==> config.mk <==
export PLATFORM = asap7
export DESIGN_NAME = sixteen_bit_multiplier
export DESIGN_NICKNAME = d
export VERILOG_FILES = /design/src/rtl/mul_pkg.sv /design/src/rtl/eight_bit_multiplier.sv /design/src/rtl/sixteen_bit_multiplier.sv
export SDC_FILE = /design/constraint.sdc
export NUM_CORES = 1
export LEC_CHECK = 0
export BUFFER_PORTS_ARGS = -buffer_cell BUFx2_ASAP7_75t_R
export CAP_MARGIN = 20
export CORE_ASPECT_RATIO = 0.9
export CORE_MARGIN = 1
export CORE_UTILIZATION = 47
export CORNER = TC
export CTS_BUF_LIST = BUFx8_ASAP7_75t_R
export CTS_CLUSTER_DIAMETER = 50
export DETAILED_ROUTE_END_ITERATION = 16
export PLACE_DENSITY = 0.77
export SETUP_SLACK_MARGIN = 30.0
export SKIP_LAST_GASP = 1
export SYNTH_ARGS = -nofsm -noshare
export SYNTH_HDL_FRONTEND = slang
export SYNTH_SLANG_ARGS = --single-unit
==> constraint.sdc <==
# times in ps, capacitances in fF
create_clock -name clk -period 2040 [get_ports clk]
set_clock_uncertainty 5 [all_clocks]
set_input_delay 102 -clock clk [delete_from_list [all_inputs] [get_ports clk]]
set_output_delay 102 -clock clk [all_outputs]
set_load 2 [all_outputs]
==> src/rtl/mul_pkg.sv <==
// Shared widths and types for the 16x16 pipelined multiplier.
package mul_pkg;

   localparam int OP_W        = 16;
   localparam int PROD_W      = 32;
   localparam int HALF_W      = 8;
   localparam int MUL_LATENCY = 2;

   typedef logic [OP_W-1:0]   operand_t;
   typedef logic [PROD_W-1:0] product_t;

endpackage : mul_pkg

==> src/rtl/eight_bit_multiplier.sv <==
// Combinational unsigned 8x8 -> 16 array multiplier.
// Each row is the multiplicand gated by one multiplier bit (AND terms).
// Rows are shifted into place and accumulated by a ripple adder chain.
module eight_bit_multiplier
   import mul_pkg::*;
(
   input  logic [HALF_W-1:0]   a_i,
   input  logic [HALF_W-1:0]   b_i,
   output logic [2*HALF_W-1:0] p_o
);

   logic [2*HALF_W-1:0] acc;
   logic [2*HALF_W-1:0] row;

   // Accumulate the eight shifted AND rows into the full 16-bit product.
   always_comb begin
      acc = '0;
      row = '0;
      for (int i = 0; i < HALF_W; i++) begin
         row = {{HALF_W{1'b0}}, a_i & {HALF_W{b_i[i]}}} << i;
         acc = acc + row;
      end
      p_o = acc;
   end

endmodule : eight_bit_multiplier

==> src/rtl/sixteen_bit_multiplier.sv <==
// Two-stage pipelined unsigned 16x16 -> 32 multiplier.
// Stage 1 registers four 8x8 partial products; stage 2 registers their
// shifted sum. Invalid slots carry zero partial products, so answer reads 0.
module sixteen_bit_multiplier
   import mul_pkg::*;
(
   input  logic     clk,
   input  logic     rst_n,
   input  logic     in_valid,
   input  operand_t operator_1,
   input  operand_t operator_2,
   output logic     out_valid,
   output product_t answer
);

   logic [2*HALF_W-1:0] pll_d, plh_d, phl_d, phh_d;
   logic [2*HALF_W-1:0] pll_p1_q, plh_p1_q, phl_p1_q, phh_p1_q;
   logic                vld_p1_q;
   logic [2*HALF_W:0]   mid_sum;
   product_t            answer_d;
   product_t            answer_p2_q;
   logic                vld_p2_q;

   eight_bit_multiplier u_mul_ll (
      .a_i (operator_1[HALF_W-1:0]),
      .b_i (operator_2[HALF_W-1:0]),
      .p_o (pll_d)
   );

   eight_bit_multiplier u_mul_lh (
      .a_i (operator_1[HALF_W-1:0]),
      .b_i (operator_2[OP_W-1:HALF_W]),
      .p_o (plh_d)
   );

   eight_bit_multiplier u_mul_hl (
      .a_i (operator_1[OP_W-1:HALF_W]),
      .b_i (operator_2[HALF_W-1:0]),
      .p_o (phl_d)
   );

   eight_bit_multiplier u_mul_hh (
      .a_i (operator_1[OP_W-1:HALF_W]),
      .b_i (operator_2[OP_W-1:HALF_W]),
      .p_o (phh_d)
   );

   // ---- stage 1: register partial products, zeroed for invalid slots ----
   always_ff @(posedge clk or negedge rst_n) begin
      if (!rst_n) begin
         pll_p1_q <= '0;
         plh_p1_q <= '0;
         phl_p1_q <= '0;
         phh_p1_q <= '0;
         vld_p1_q <= 1'b0;
      end else begin
         pll_p1_q <= in_valid ? pll_d : '0;
         plh_p1_q <= in_valid ? plh_d : '0;
         phl_p1_q <= in_valid ? phl_d : '0;
         phh_p1_q <= in_valid ? phh_d : '0;
         vld_p1_q <= in_valid;
      end
   end

   // Combine partial products; the middle sum keeps its 17th (carry) bit.
   always_comb begin
      mid_sum  = {1'b0, plh_p1_q} + {1'b0, phl_p1_q};
      answer_d = {phh_p1_q, {(2*HALF_W){1'b0}}}
               + {{(HALF_W-1){1'b0}}, mid_sum, {HALF_W{1'b0}}}
               + {{(2*HALF_W){1'b0}}, pll_p1_q};
   end

   // ---- stage 2: register the final product and its valid ----
   always_ff @(posedge clk or negedge rst_n) begin
      if (!rst_n) begin
         answer_p2_q <= '0;
         vld_p2_q    <= 1'b0;
      end else begin
         answer_p2_q <= answer_d;
         vld_p2_q    <= vld_p1_q;
      end
   end

   assign answer    = answer_p2_q;
   assign out_valid = vld_p2_q;

endmodule : sixteen_bit_multiplier

-- Word-level counts from Yosys, hierarchy flattened
Index checks and enable logic that the tools add are counted.
- word-level logic and storage cells: 74
- bits of input ports: 35
- output and inout port bits: 33
- flip-flop bits (word level): 98
- bitwise gates (word level): 32
- add/subtract/negate cells: 31
- multiplexer cells: 4
- operators with widths (cell ; number):
    8-bit bitwise AND ; 32
    16-bit by 10-bit adder with 16-bit output ; 4
    16-bit by 11-bit adder with 16-bit output ; 4
    16-bit by 12-bit adder with 16-bit output ; 4
    16-bit by 13-bit adder with 16-bit output ; 4
    16-bit by 14-bit adder with 16-bit output ; 4
    16-bit by 15-bit adder with 16-bit output ; 4
    16-bit two-way mux ; 4
    8-bit by 9-bit adder with 10-bit output ; 4
    32-bit by 16-bit adder with 32-bit output ; 1
    32-bit by 25-bit adder with 32-bit output ; 1
    16-bit by 16-bit adder with 17-bit output ; 1

-- Logic depth before layout (Yosys ltp)
Gate-level depths: netlist (run 1).
- depth in word-level cells: 9
- mapped depth: 28
- gate-level depth less buffers: 28

-- Hierarchy
A second synthesis (run 1) with hierarchy kept.
- cells, all modules: 1649
- area total of the unflattened synthesis: 207.736 um^2
- by module, submodules not included (module ; seq. area each (um^2) ; cells an instance ; area an instance (um^2) ; instances):
    eight_bit_multiplier ; 0.000 ; 272 ; 30.326 ; 4
    sixteen_bit_multiplier ; 37.150 ; 561 ; 86.430 ; 1

-- Worst setup path after synthesis (run 1)
Ideal clock, no wire load.
- kind: input-to-reg
- from: input port operator_2[1]
- to: register pll_p1_q[14]
- setup time: 18.7 ps
- cell stages on the path: 28
- slack: 1081.9 ps
- path buffers: 1
- required time: 2016.3 ps
- arrival: 934.3 ps
- cells stage by stage: BUFx2 -> AND4x1 -> AO21x1 -> AO21x1 -> AND3x1 -> AO21x1 -> AO21x1 -> AND3x1 -> XNOR2x2 -> FAx1 -> INVx1 -> FAx1 -> INVx1 -> FAx1 -> INVx1 -> FAx1 -> FAx1 -> INVx1 -> MAJx2 -> MAJx2 -> OA21x2 -> OA21x2 -> OA22x2 -> OA21x2 -> OA21x2 -> OA22x2 -> XNOR2x2 -> AND2x2
- longest elaborated chain between the ends: 9
- RTL lines (element ; line ; source):
    start, declared ; sixteen_bit_multiplier.sv:11 ; input operand_t operator_2,
    8-bit bitwise AND ; eight_bit_multiplier.sv:20 ; row = {{HALF_W{1'b0}}, a_i & {HALF_W{b_i[i]}}} << i;
    8-bit by 9-bit adder with 10-bit output ; eight_bit_multiplier.sv:21 ; acc = acc + row;
    16-bit by 10-bit adder with 16-bit output ; eight_bit_multiplier.sv:21 ;
    16-bit by 11-bit adder with 16-bit output ; eight_bit_multiplier.sv:21 ;
    16-bit by 12-bit adder with 16-bit output ; eight_bit_multiplier.sv:21 ;
    16-bit by 13-bit adder with 16-bit output ; eight_bit_multiplier.sv:21 ;
    16-bit by 14-bit adder with 16-bit output ; eight_bit_multiplier.sv:21 ;
    16-bit by 15-bit adder with 16-bit output ; eight_bit_multiplier.sv:21 ;
    16-bit two-way mux ; sixteen_bit_multiplier.sv:57 ; pll_p1_q <= in_valid ? pll_d : '0;
    end signal, assigned ; sixteen_bit_multiplier.sv:57 ;
    end, declared ; sixteen_bit_multiplier.sv:17 ; logic [2*HALF_W-1:0] pll_p1_q, plh_p1_q, phl_p1_q, phh_p1_q;
No other way between the ends.

-- Worst setup path in the final report (run 1)
- from: input port operator_1[2]
- to: register pll_p1_q[14]
- longest elaborated chain between the ends: 9
- elaborated cells between the ends (all ways): 16
- classes of those cells: 7 x add/sub; 1 x mux; 8 x bitwise
- RTL lines (element ; line ; source):
    start, declared ; sixteen_bit_multiplier.sv:10 ; input operand_t operator_1,
    8-bit bitwise AND ; eight_bit_multiplier.sv:20 ;
    8-bit by 9-bit adder with 10-bit output ; eight_bit_multiplier.sv:21 ;
    16-bit by 10-bit adder with 16-bit output ; eight_bit_multiplier.sv:21 ;
    16-bit by 11-bit adder with 16-bit output ; eight_bit_multiplier.sv:21 ;
    16-bit by 12-bit adder with 16-bit output ; eight_bit_multiplier.sv:21 ;
    16-bit by 13-bit adder with 16-bit output ; eight_bit_multiplier.sv:21 ;
    16-bit by 14-bit adder with 16-bit output ; eight_bit_multiplier.sv:21 ;
    16-bit by 15-bit adder with 16-bit output * ; eight_bit_multiplier.sv:21 ;
    16-bit two-way mux * ; sixteen_bit_multiplier.sv:57 ;
Every way passes the cells marked *; elsewhere a longest branch is shown, timed or not.

==> results of run 1 <==
metal layers:
metal / share of wire / GRT usage / vias up
M6: 0 / 0 / 0
M2: 0.39 / 0.218 / 7388
M7: 0 / 0 / -
M4: 0.10 / 0.0188 / 42
M3: 0.49 / 0.168 / 695
M5: 0.011 / 0.0108 / 0
M1: - / - / 4892
sequential cells by signal (all words and copies together) (netlist names):
signal and cells:
phl_p1_q 16, plh_p1_q 16, answer 32, out_valid 1, phh_p1_q 16, pll_p1_q 16, vld_p1_q 1
power groups by stage:
stage          clock network (uW)  registers, uW  logic (uW)
2_1_floorplan                   0           87.2         373
3_3_place_gp                    0           90.3         402
3_5_place_dp                    0           90.8         407
4_1_cts                      41.2           89.3         408
5_1_grt                      43.0           90.4         426
6_report                     40.3           89.2         406
cells in the mapped netlist (all sizes together) (11+ instances only):
master / count / area, um2
AND2: 261 / 22.8
INV: 234 / 10.2
XNOR2: 221 / 35.5
FA: 113 / 23.1
DFFASRHQN: 98 / 37.1
MAJ: 96 / 12.6
BUF: 92 / 6.93
NAND2: 77 / 6.74
AO21: 61 / 5.35
OA21: 51 / 5.21
AND3: 50 / 4.39
NOR2: 37 / 3.30
XOR2: 36 / 5.77
OR2: 30 / 2.62
OR3: 29 / 2.54
OA22: 15 / 2.19
AOI21: 14 / 1.63
AND4: 13 / 1.33
OAI21: 11 / 1.28
per-stage QoR:
step	hold slack [ps]	cell area, um2	cells
global route	40.4	210	1844
finish	39.9	210	1844
global placement	41.8	207	1828
floorplan	41.6	205	1707
detailed placement	42.0	207	1828
CTS	39.8	210	1844
cells by family after synthesis:
| group | share of synthesized area |
|---|---|
| adders and majority gates | 0.178 |
| other | 0.000218 |
| and+or+nand+nor | 0.225 |
| DFF | 0.185 |
| xor gates and xnor gates | 0.206 |
| AOI/OAI and AO/OA | 0.120 |
| buffers and inverters | 0.0856 |
final cells by class:
class / count / area [um2]
inverter: 234 / 10.2
sequential: 98 / 37.1
timing repair buffer: 69 / 5.07
clock inverter: 6 / 1.44
tie: 98 / 4.29
multi-input combinational: 1185 / 146
fill: 2108 / 212
clock buffer: 10 / 1.75
tap: 144 / 4.20
cell usage in the layout, fill, tap and decap left out, types with 15 or more instances in the layout:
| cell | n |
|---|---|
| NOR2x1 | 36 |
| XNOR2x2 | 219 |
| MAJx2 | 96 |
| BUFx2 | 66 |
| AND2x2 | 261 |
| AO21x1 | 60 |
| FAx1 | 113 |
| OR2x2 | 30 |
| NAND2x1 | 77 |
| TIEHIx1 | 98 |
| OA21x2 | 51 |
| OA22x2 | 15 |
| AND3x1 | 49 |
| DFFASRHQNx1 | 98 |
| XOR2x2 | 36 |
| OR3x1 | 29 |
| INVx1 | 234 |
final timing paths:
check | cells after the start | from | slack [ps] | endpoint
max | 29 | operator_1[2] | 1030 | pll_p1_q[14]
min | 1 | pll_p1_q[1] | 40 | answer[1]
max reg2reg | 23 | phl_p1_q[0] | 1257 | answer[29]
min reg2reg | 1 | pll_p1_q[1] | 40 | answer[1]
max in group asynchronous | 2 | rst_n | 1830 | phh_p1_q[5]
min in group asynchronous | 1 | rst_n | 53 | answer[22]
==> results.json, run 1 <==
{
  "status": "complete, no violations",
  "gp_congestion": 0.554,
  "cp_num_buf_inv": 5,
  "setup_viol": 0,
  "cellLeakagePower_uw": 0.147,
  "vias_per_cell": 7.06,
  "power_frac_seq": 0.166,
  "fin_util": 0.498,
  "numCtsBuffers": 9,
  "cts_root_buf": "BUFx8",
  "m4_length_um": 373,
  "synthFlopType": "DFFASRHQNx1",
  "drtAntennaViolNets": 0,
  "insertion_delay_ps": 57,
  "grt_pass1_wl_um": 5840,
  "switching_share": 0.413,
  "synth_area_um2": 200,
  "drt_iter0_markers": 361,
  "wl_per_cell_um": 1.93,
  "core_area_um2": 422,
  "ys_ff_latch": 98,
  "rsz0062_at_grt": "false",
  "crit_slowest_cell": "FAx1",
  "hold_violations": 0,
  "cts.sinks": 98,
  "cts_tree": "done",
  "drc": 0,
  "grt_pass1_vias": 12251,
  "maxSlewViolCount": 0,
  "cp.required_ps": 2073,
  "critPathArrivalTime_ps": 1043,
  "cap_violations": 0,
  "die_h_um": 21.6,
  "cts_setup_buffers": 0,
  "die-area_um2": 513,
  "cp_top_family": "adder cells",
  "start_util": 0.475,
  "dr.pass1.iters": 4,
  "cts_hold_buf": 0,
  "ys_warn_count": 1,
  "critPathMaxStageDelay_ps": 103,
  "combPwrFrac": 0.758,
  "hold_path.class": "reg2reg",
  "cp-end-kind": "register",
  "pin_count": 68,
  "diodes": 0,
  "cts_max_level": 3,
  "cp_max_fo": 22,
  "drive_gt1_frac": 0.481,
  "internal_power_uw": 314,
  "worstSetupPathType": "in2reg",
  "max_freq_ghz": 0.991,
  "wl_m3_um": 1740,
  "final_net_count": 1843,
  "post-dp-hpwl_um": 2790,
  "area_growth_pct": 4.88,
  "power_density_nw_per_um2": 2550,
  "grt.total_usage": 0.0854,
  "relSlewSlack": 0.256,
  "m2Wirelength_um": 1400,
  "cts-resized-gates": 0,
  "grt_overflow": 0,
  "path_clk_slew_ps": 21,
  "fin_crit_sh": 0.495,
  "period_needed_ps": 1010,
  "die_w_um": 23.8,
  "tns_ps": 0,
  "dp_slack_ps": 975,
  "rows": 72,
  "cts_buffer_depth": 2,
  "switchingPower_uw": 221,
  "cp-start-kind": "input pin",
  "vias": 13017,
  "total_power_uw": 536,
  "ir_drop_mv": 1.34,
  "synth.distinct_cells": 43,
  "drt-total-wl_um": 3550,
  "ys_async_sr_fraction": 1.00,
  "syn_avg_cell_area_um2": 0.124,
  "setup_ws_ps": 1030,
  "grt_max_degree": 64,
  "worstMarginPinSlew_ps": 238,
  "p_clk_frac": 0.075,
  "numPortBuffers": 67,
  "syn-instance-count": 1610,
  "synth-seq-area-share": 0.185
}
Power figures use the tool's default switching activity.
==> inputs of run 2 (changes only) <==
==> constraint.sdc (replaced) <==
# times in ps, capacitances in fF
create_clock -name clk -period 951 [get_ports clk]
set_clock_uncertainty 5 [all_clocks]
set_input_delay 47.55 -clock clk [delete_from_list [all_inputs] [get_ports clk]]
set_output_delay 47.55 -clock clk [all_outputs]
set_load 2 [all_outputs]
==> results.json, run 2 (synthesis results as in run 1) <==
{
  "status": "complete, no violations",
  "cts_tree": "done",
  "critPathArrivalTime_ps": 922,
  "final_area_um2": 213,
  "area_growth_pct": 6.38,
  "cts.sinks": 98,
  "gp_congestion": 0.572,
  "setup_viol": 0,
  "power_density_nw_per_um2": 5500,
  "switchingPower_uw": 482,
  "grt_max_degree": 60,
  "largest_register_ffs": 32,
  "die_w_um": 23.8,
  "mostFrequentLayoutCell": "AND2x2",
  "p_clk_frac": 0.075,
  "worstMarginPinSlew_ps": 225,
  "maxSlewViolCount": 0,
  "hold_ws_ps": 5.17,
  "cp_num_buf_inv": 5,
  "drt_iter0_markers": 391,
  "final_net_count": 1877,
  "layout_common_cells": "AND2x2 (261), INVx1 (234), XNOR2x2 (219), FAx1 (113)",
  "dr.pass1.iters": 4,
  "vias_per_cell": 7.01,
  "cts_root_buf": "BUFx8",
  "cellLeakagePower_uw": 0.151,
  "rows": 72,
  "path_clk_slew_ps": 19,
  "switching_share": 0.412,
  "cts_max_level": 3,
  "cap_violations": 0,
  "cp_max_fo": 4,
  "cts_hold_buf": 0,
  "cp.required_ps": 985,
  "vias": 13158,
  "fin_util": 0.505,
  "drive_gt1_frac": 0.491,
  "numPortBuffers": 67,
  "cp_top_family": "adder cells",
  "relSlewSlack": 0.297,
  "drtAntennaViolNets": 0,
  "wl_per_cell_um": 1.91,
  "critPathMaxStageDelay_ps": 92,
  "dp_slack_ps": 1.89,
  "pin_count": 68,
  "period_needed_ps": 888,
  "grt_use_m4": 0.0175,
  "grt.total_usage": 0.0860,
  "cts_buffer_depth": 2,
  "post-dp-hpwl_um": 2850,
  "combPwrFrac": 0.762,
  "worstSetupPathType": "in2reg",
  "numCtsBuffers": 9,
  "insertion_delay_ps": 58,
  "cp-end-kind": "register",
  "fin_crit_sh": 0.934,
  "internal_power_uw": 689,
  "hold_violations": 0,
  "use_m2": 0.219,
  "busiest_layer": "M2",
  "dpl_cell_area_um2": 210,
  "start_util": 0.475,
  "grt_pass1_wl_um": 5860,
  "die_h_um": 21.6,
  "die-area_um2": 513,
  "power_frac_seq": 0.163,
  "hold_path.class": "in2async",
  "ir_drop_mv": 2.11,
  "grt_pass1_vias": 12264,
  "cp-start-kind": "input pin",
  "diodes": 0,
  "cts_setup_buffers": 0,
  "drt-total-wl_um": 3590,
  "crit_slowest_cell": "FAx1",
  "cts-resized-gates": 0,
  "drc": 0,
  "final.fill_count": 2162,
  "rsz0062_at_grt": "false",
  "grt_use_m3": 0.171,
  "max_freq_ghz": 1.13,
  "setup_ws_ps": 63.2,
  "tns_ps": 0,
  "core_area_um2": 422,
  "grt_overflow": 0,
  "crit_top_cell": "FAx1"
}
run 2: cell count changes in the layout (fill, tap and decap cells not counted):
cell	change
BUFx3	+34
CKINVDCx5p33	-2
CKINVDCx6p67	+2
BUFx8	-1
CKINVDCx10	+1
CKINVDCx8	-1
INVx6	+1
run 2: power groups by stage:
stage          clock [uW]  sequential [uW]  combinational [uW]
2_1_floorplan           0              187                 800
3_3_place_gp            0              194                 882
3_5_place_dp            0              195                 891
4_1_cts              90.3              192                 892
5_1_grt              93.9              194                 933
6_report             88.1              191                 892
run 2: per-layer routing:
layer / part of all wire / wire, um
M2: 0.40 / 1440
M6: 0 / 0
M7: 0 / 0
M3: 0.49 / 1760
M5: 0.013 / 45
M4: 0.097 / 348
run 2: metrics by stage:
step | instances | total power (uW)
finish | 1878 | 1170
global route | 1878 | 1220
global placement | 1860 | 1080
floorplan | 1707 | 987
detailed placement | 1860 | 1090
CTS | 1876 | 1170
run 2: area by class of cell:
type | instances | area (um2) | share of cell area
clock buffers | 9 | 1.57 | 0.00739
flip-flops and latches | 98 | 37.1 | 0.174
multi-input cells | 1185 | 146 | 0.685
tie cells | 98 | 4.29 | 0.0201
well taps | 144 | 4.20 | 0.0197
inverters | 234 | 10.2 | 0.0480
clock inverters | 7 | 1.65 | 0.00773
repair buffers | 103 | 8.05 | 0.0377
run 2: path summary, 6_finish.rpt:
path | depth (start not counted) | endpoint | slack (ps) | start
min in group clk | 1 | answer[1] | 38 | pll_p1_q[1]
setup reg to reg | 23 | answer[29] | 164 | phl_p1_q[0]
hold / removal | 1 | answer[31] | 5 | rst_n
setup / recovery | 29 | pll_p1_q[14] | 63 | operator_1[2]
max in group asynchronous | 2 | plh_p1_q[13] | 793 | rst_n
hold reg to reg | 1 | answer[1] | 38 | pll_p1_q[1]
run 2: worst reg2reg max path, delay by kind of cell, from the launching register on:
family                   cells  stage delay [ps]
XOR/XNOR                     1               24
flip-flops                   1               67
AO/OA/AOI/OAI                4              149
buffers and inverters        2               35
adder cells (fa/ha/maj)     11              349
AND/OR/NAND/NOR              5              138
==> inputs of run 3 (changes only) <==
--- a/config.mk
+++ b/config.mk
@@ -14,7 +14,7 @@
 export CTS_BUF_LIST = BUFx8_ASAP7_75t_R
 export CTS_CLUSTER_DIAMETER = 50
 export DETAILED_ROUTE_END_ITERATION = 16
-export PLACE_DENSITY = 0.77
+export PLACE_DENSITY = 0.66
 export SETUP_SLACK_MARGIN = 30.0
 export SKIP_LAST_GASP = 1
 export SYNTH_ARGS = -nofsm -noshare
==> results.json, run 3 (synthesis results as in run 1) <==
{
  "maxSlewViolCount": 0,
  "stdcell_count": 1880,
  "drive_gt1_frac": 0.491,
  "critPathMaxStageDelay_ps": 94,
  "drc": 0,
  "grt_overflow": 0,
  "path_clk_slew_ps": 19,
  "grt_max_degree": 72,
  "grt.total_usage": 0.0896,
  "dr.pass1.iters": 4,
  "rsz0062_at_grt": "false",
  "cts_max_level": 3,
  "multiInputGateArea_um2": 146,
  "die_h_um": 21.6,
  "post-dp-hpwl_um": 2910,
  "hold_path.class": "in2async",
  "r2r_end": "answer[29]",
  "status": "complete, no violations",
  "hold_violations": 0,
  "wl_m3_um": 1760,
  "m2Wirelength_um": 1600,
  "numPortBuffers": 67,
  "drt-total-wl_um": 3710,
  "wl_per_cell_um": 1.97,
  "final_net_count": 1879,
  "vias": 13215,
  "grt_pass1_wl_um": 6040,
  "worstSetupPathType": "in2reg",
  "r2r_cells": 23,
  "cts_buffer_depth": 2,
  "largest_register_ffs": 32,
  "vias_per_cell": 7.03,
  "total_power_uw": 1170,
  "power_density_nw_per_um2": 5510,
  "cp_num_buf_inv": 5,
  "area_growth_pct": 6.14,
  "cp_max_fo": 4,
  "critPathArrivalTime_ps": 927,
  "die-area_um2": 513,
  "cellLeakagePower_uw": 0.151,
  "pin_count": 68,
  "cts_tree": "done",
  "cp-end-kind": "register",
  "die_w_um": 23.8,
  "worstMarginPinSlew_ps": 230,
  "setup_viol": 0,
  "ir_drop_mv": 2.72,
  "r2r_start": "plh_p1_q[0]",
  "numCtsBuffers": 9,
  "mostFrequentLayoutCell": "AND2x2",
  "tns_ps": 0,
  "max_freq_ghz": 1.12,
  "rows": 72,
  "cp.required_ps": 985,
  "crit_slowest_cell": "FAx1",
  "crit_top_cell": "FAx1",
  "core_area_um2": 422,
  "insertion_delay_ps": 58,
  "cp_top_family": "adder cells",
  "cts.sinks": 98,
  "cts_root_buf": "BUFx8",
  "diodes": 0,
  "grt_pass1_vias": 12310,
  "gp_congestion": 0.570,
  "layout_common_cells": "AND2x2 (261), INVx1 (234), XNOR2x2 (219), FAx1 (113)",
  "cap_violations": 0,
  "cp-start-kind": "input pin",
  "register_area_um2": 37.1,
  "fin_crit_sh": 0.939,
  "period_needed_ps": 893,
  "r2r_slack_ps": 176,
  "m4_length_um": 299,
  "final.fill_count": 2266,
  "drtAntennaViolNets": 0,
  "cts-resized-gates": 0,
  "start_util": 0.475,
  "relSlewSlack": 0.282,
  "placed_cells": 1860,
  "drt_iter0_markers": 312
}
[run 3: cell types whose count changed in the layout (fill, tap and decap cells not counted), sizes merged]
cell     change
CKINVDC      -3
INV          +3
BUF          +2
[run 3: metal layers]
layer,vias to the layer above,part of all wire,GRT usage
M1,4967,-,-
M2,7595,0.43,0.237
M3,606,0.47,0.171
M4,47,0.081,0.0160
M5,0,0.014,0.0131
M6,0,0,0
M7,-,0,0
[run 3: stage by stage]
step	setup slack (ps)	hold slack (ps)	cell area (um2)	utilization
after floorplan	47.4	21.4	205	-
after global placement	11.7	41.7	210	0.497
after detailed placement	-0.0889	42.0	210	0.497
after CTS	62.5	4.49	212	0.503
after global routing	34.0	4.65	213	0.504
final	58.4	4.96	213	0.504
[run 3: final cells by class]
cell class / instances / area share
clock inverter: 7 / 0.00446
inverter: 234 / 0.0481
multi-input combinational: 1185 / 0.687
tap: 144 / 0.0197
tie: 98 / 0.0202
sequential: 98 / 0.175
timing repair buffer: 105 / 0.0389
clock buffer: 9 / 0.00740
[run 3: timing repair]
action / 4_1_cts / 5_1_grt
setup endpoints to repair: 0 / 2
hold buffers: 1 / 0
endpoints found under the hold margin: 27 / 0
setup buffers: 0 / 3
[run 3: power breakdown]
part / total [uW] / switching (uW) / internal, uW
Clock: 84.9 / 47.9 / 37.0
Combinational: 896 / 406 / 490
Sequential: 191 / 28.3 / 163
Total: 1170 / 482 / 690
[run 3: worst max path at each step]
stage | startpoint | end | slack [ps] | cells after the start
2_1_floorplan | operator_2[1] | pll_p1_q[14] | 47 | 28
3_3_place_gp | operator_2[1] | phl_p1_q[14] | 12 | 27
3_5_place_dp | operator_2[1] | phl_p1_q[14] | -0.09 | 27
4_1_cts | operator_2[1] | phl_p1_q[14] | 63 | 27
5_1_grt | operator_1[2] | pll_p1_q[14] | 34 | 29
6_report | operator_1[2] | pll_p1_q[14] | 58 | 29
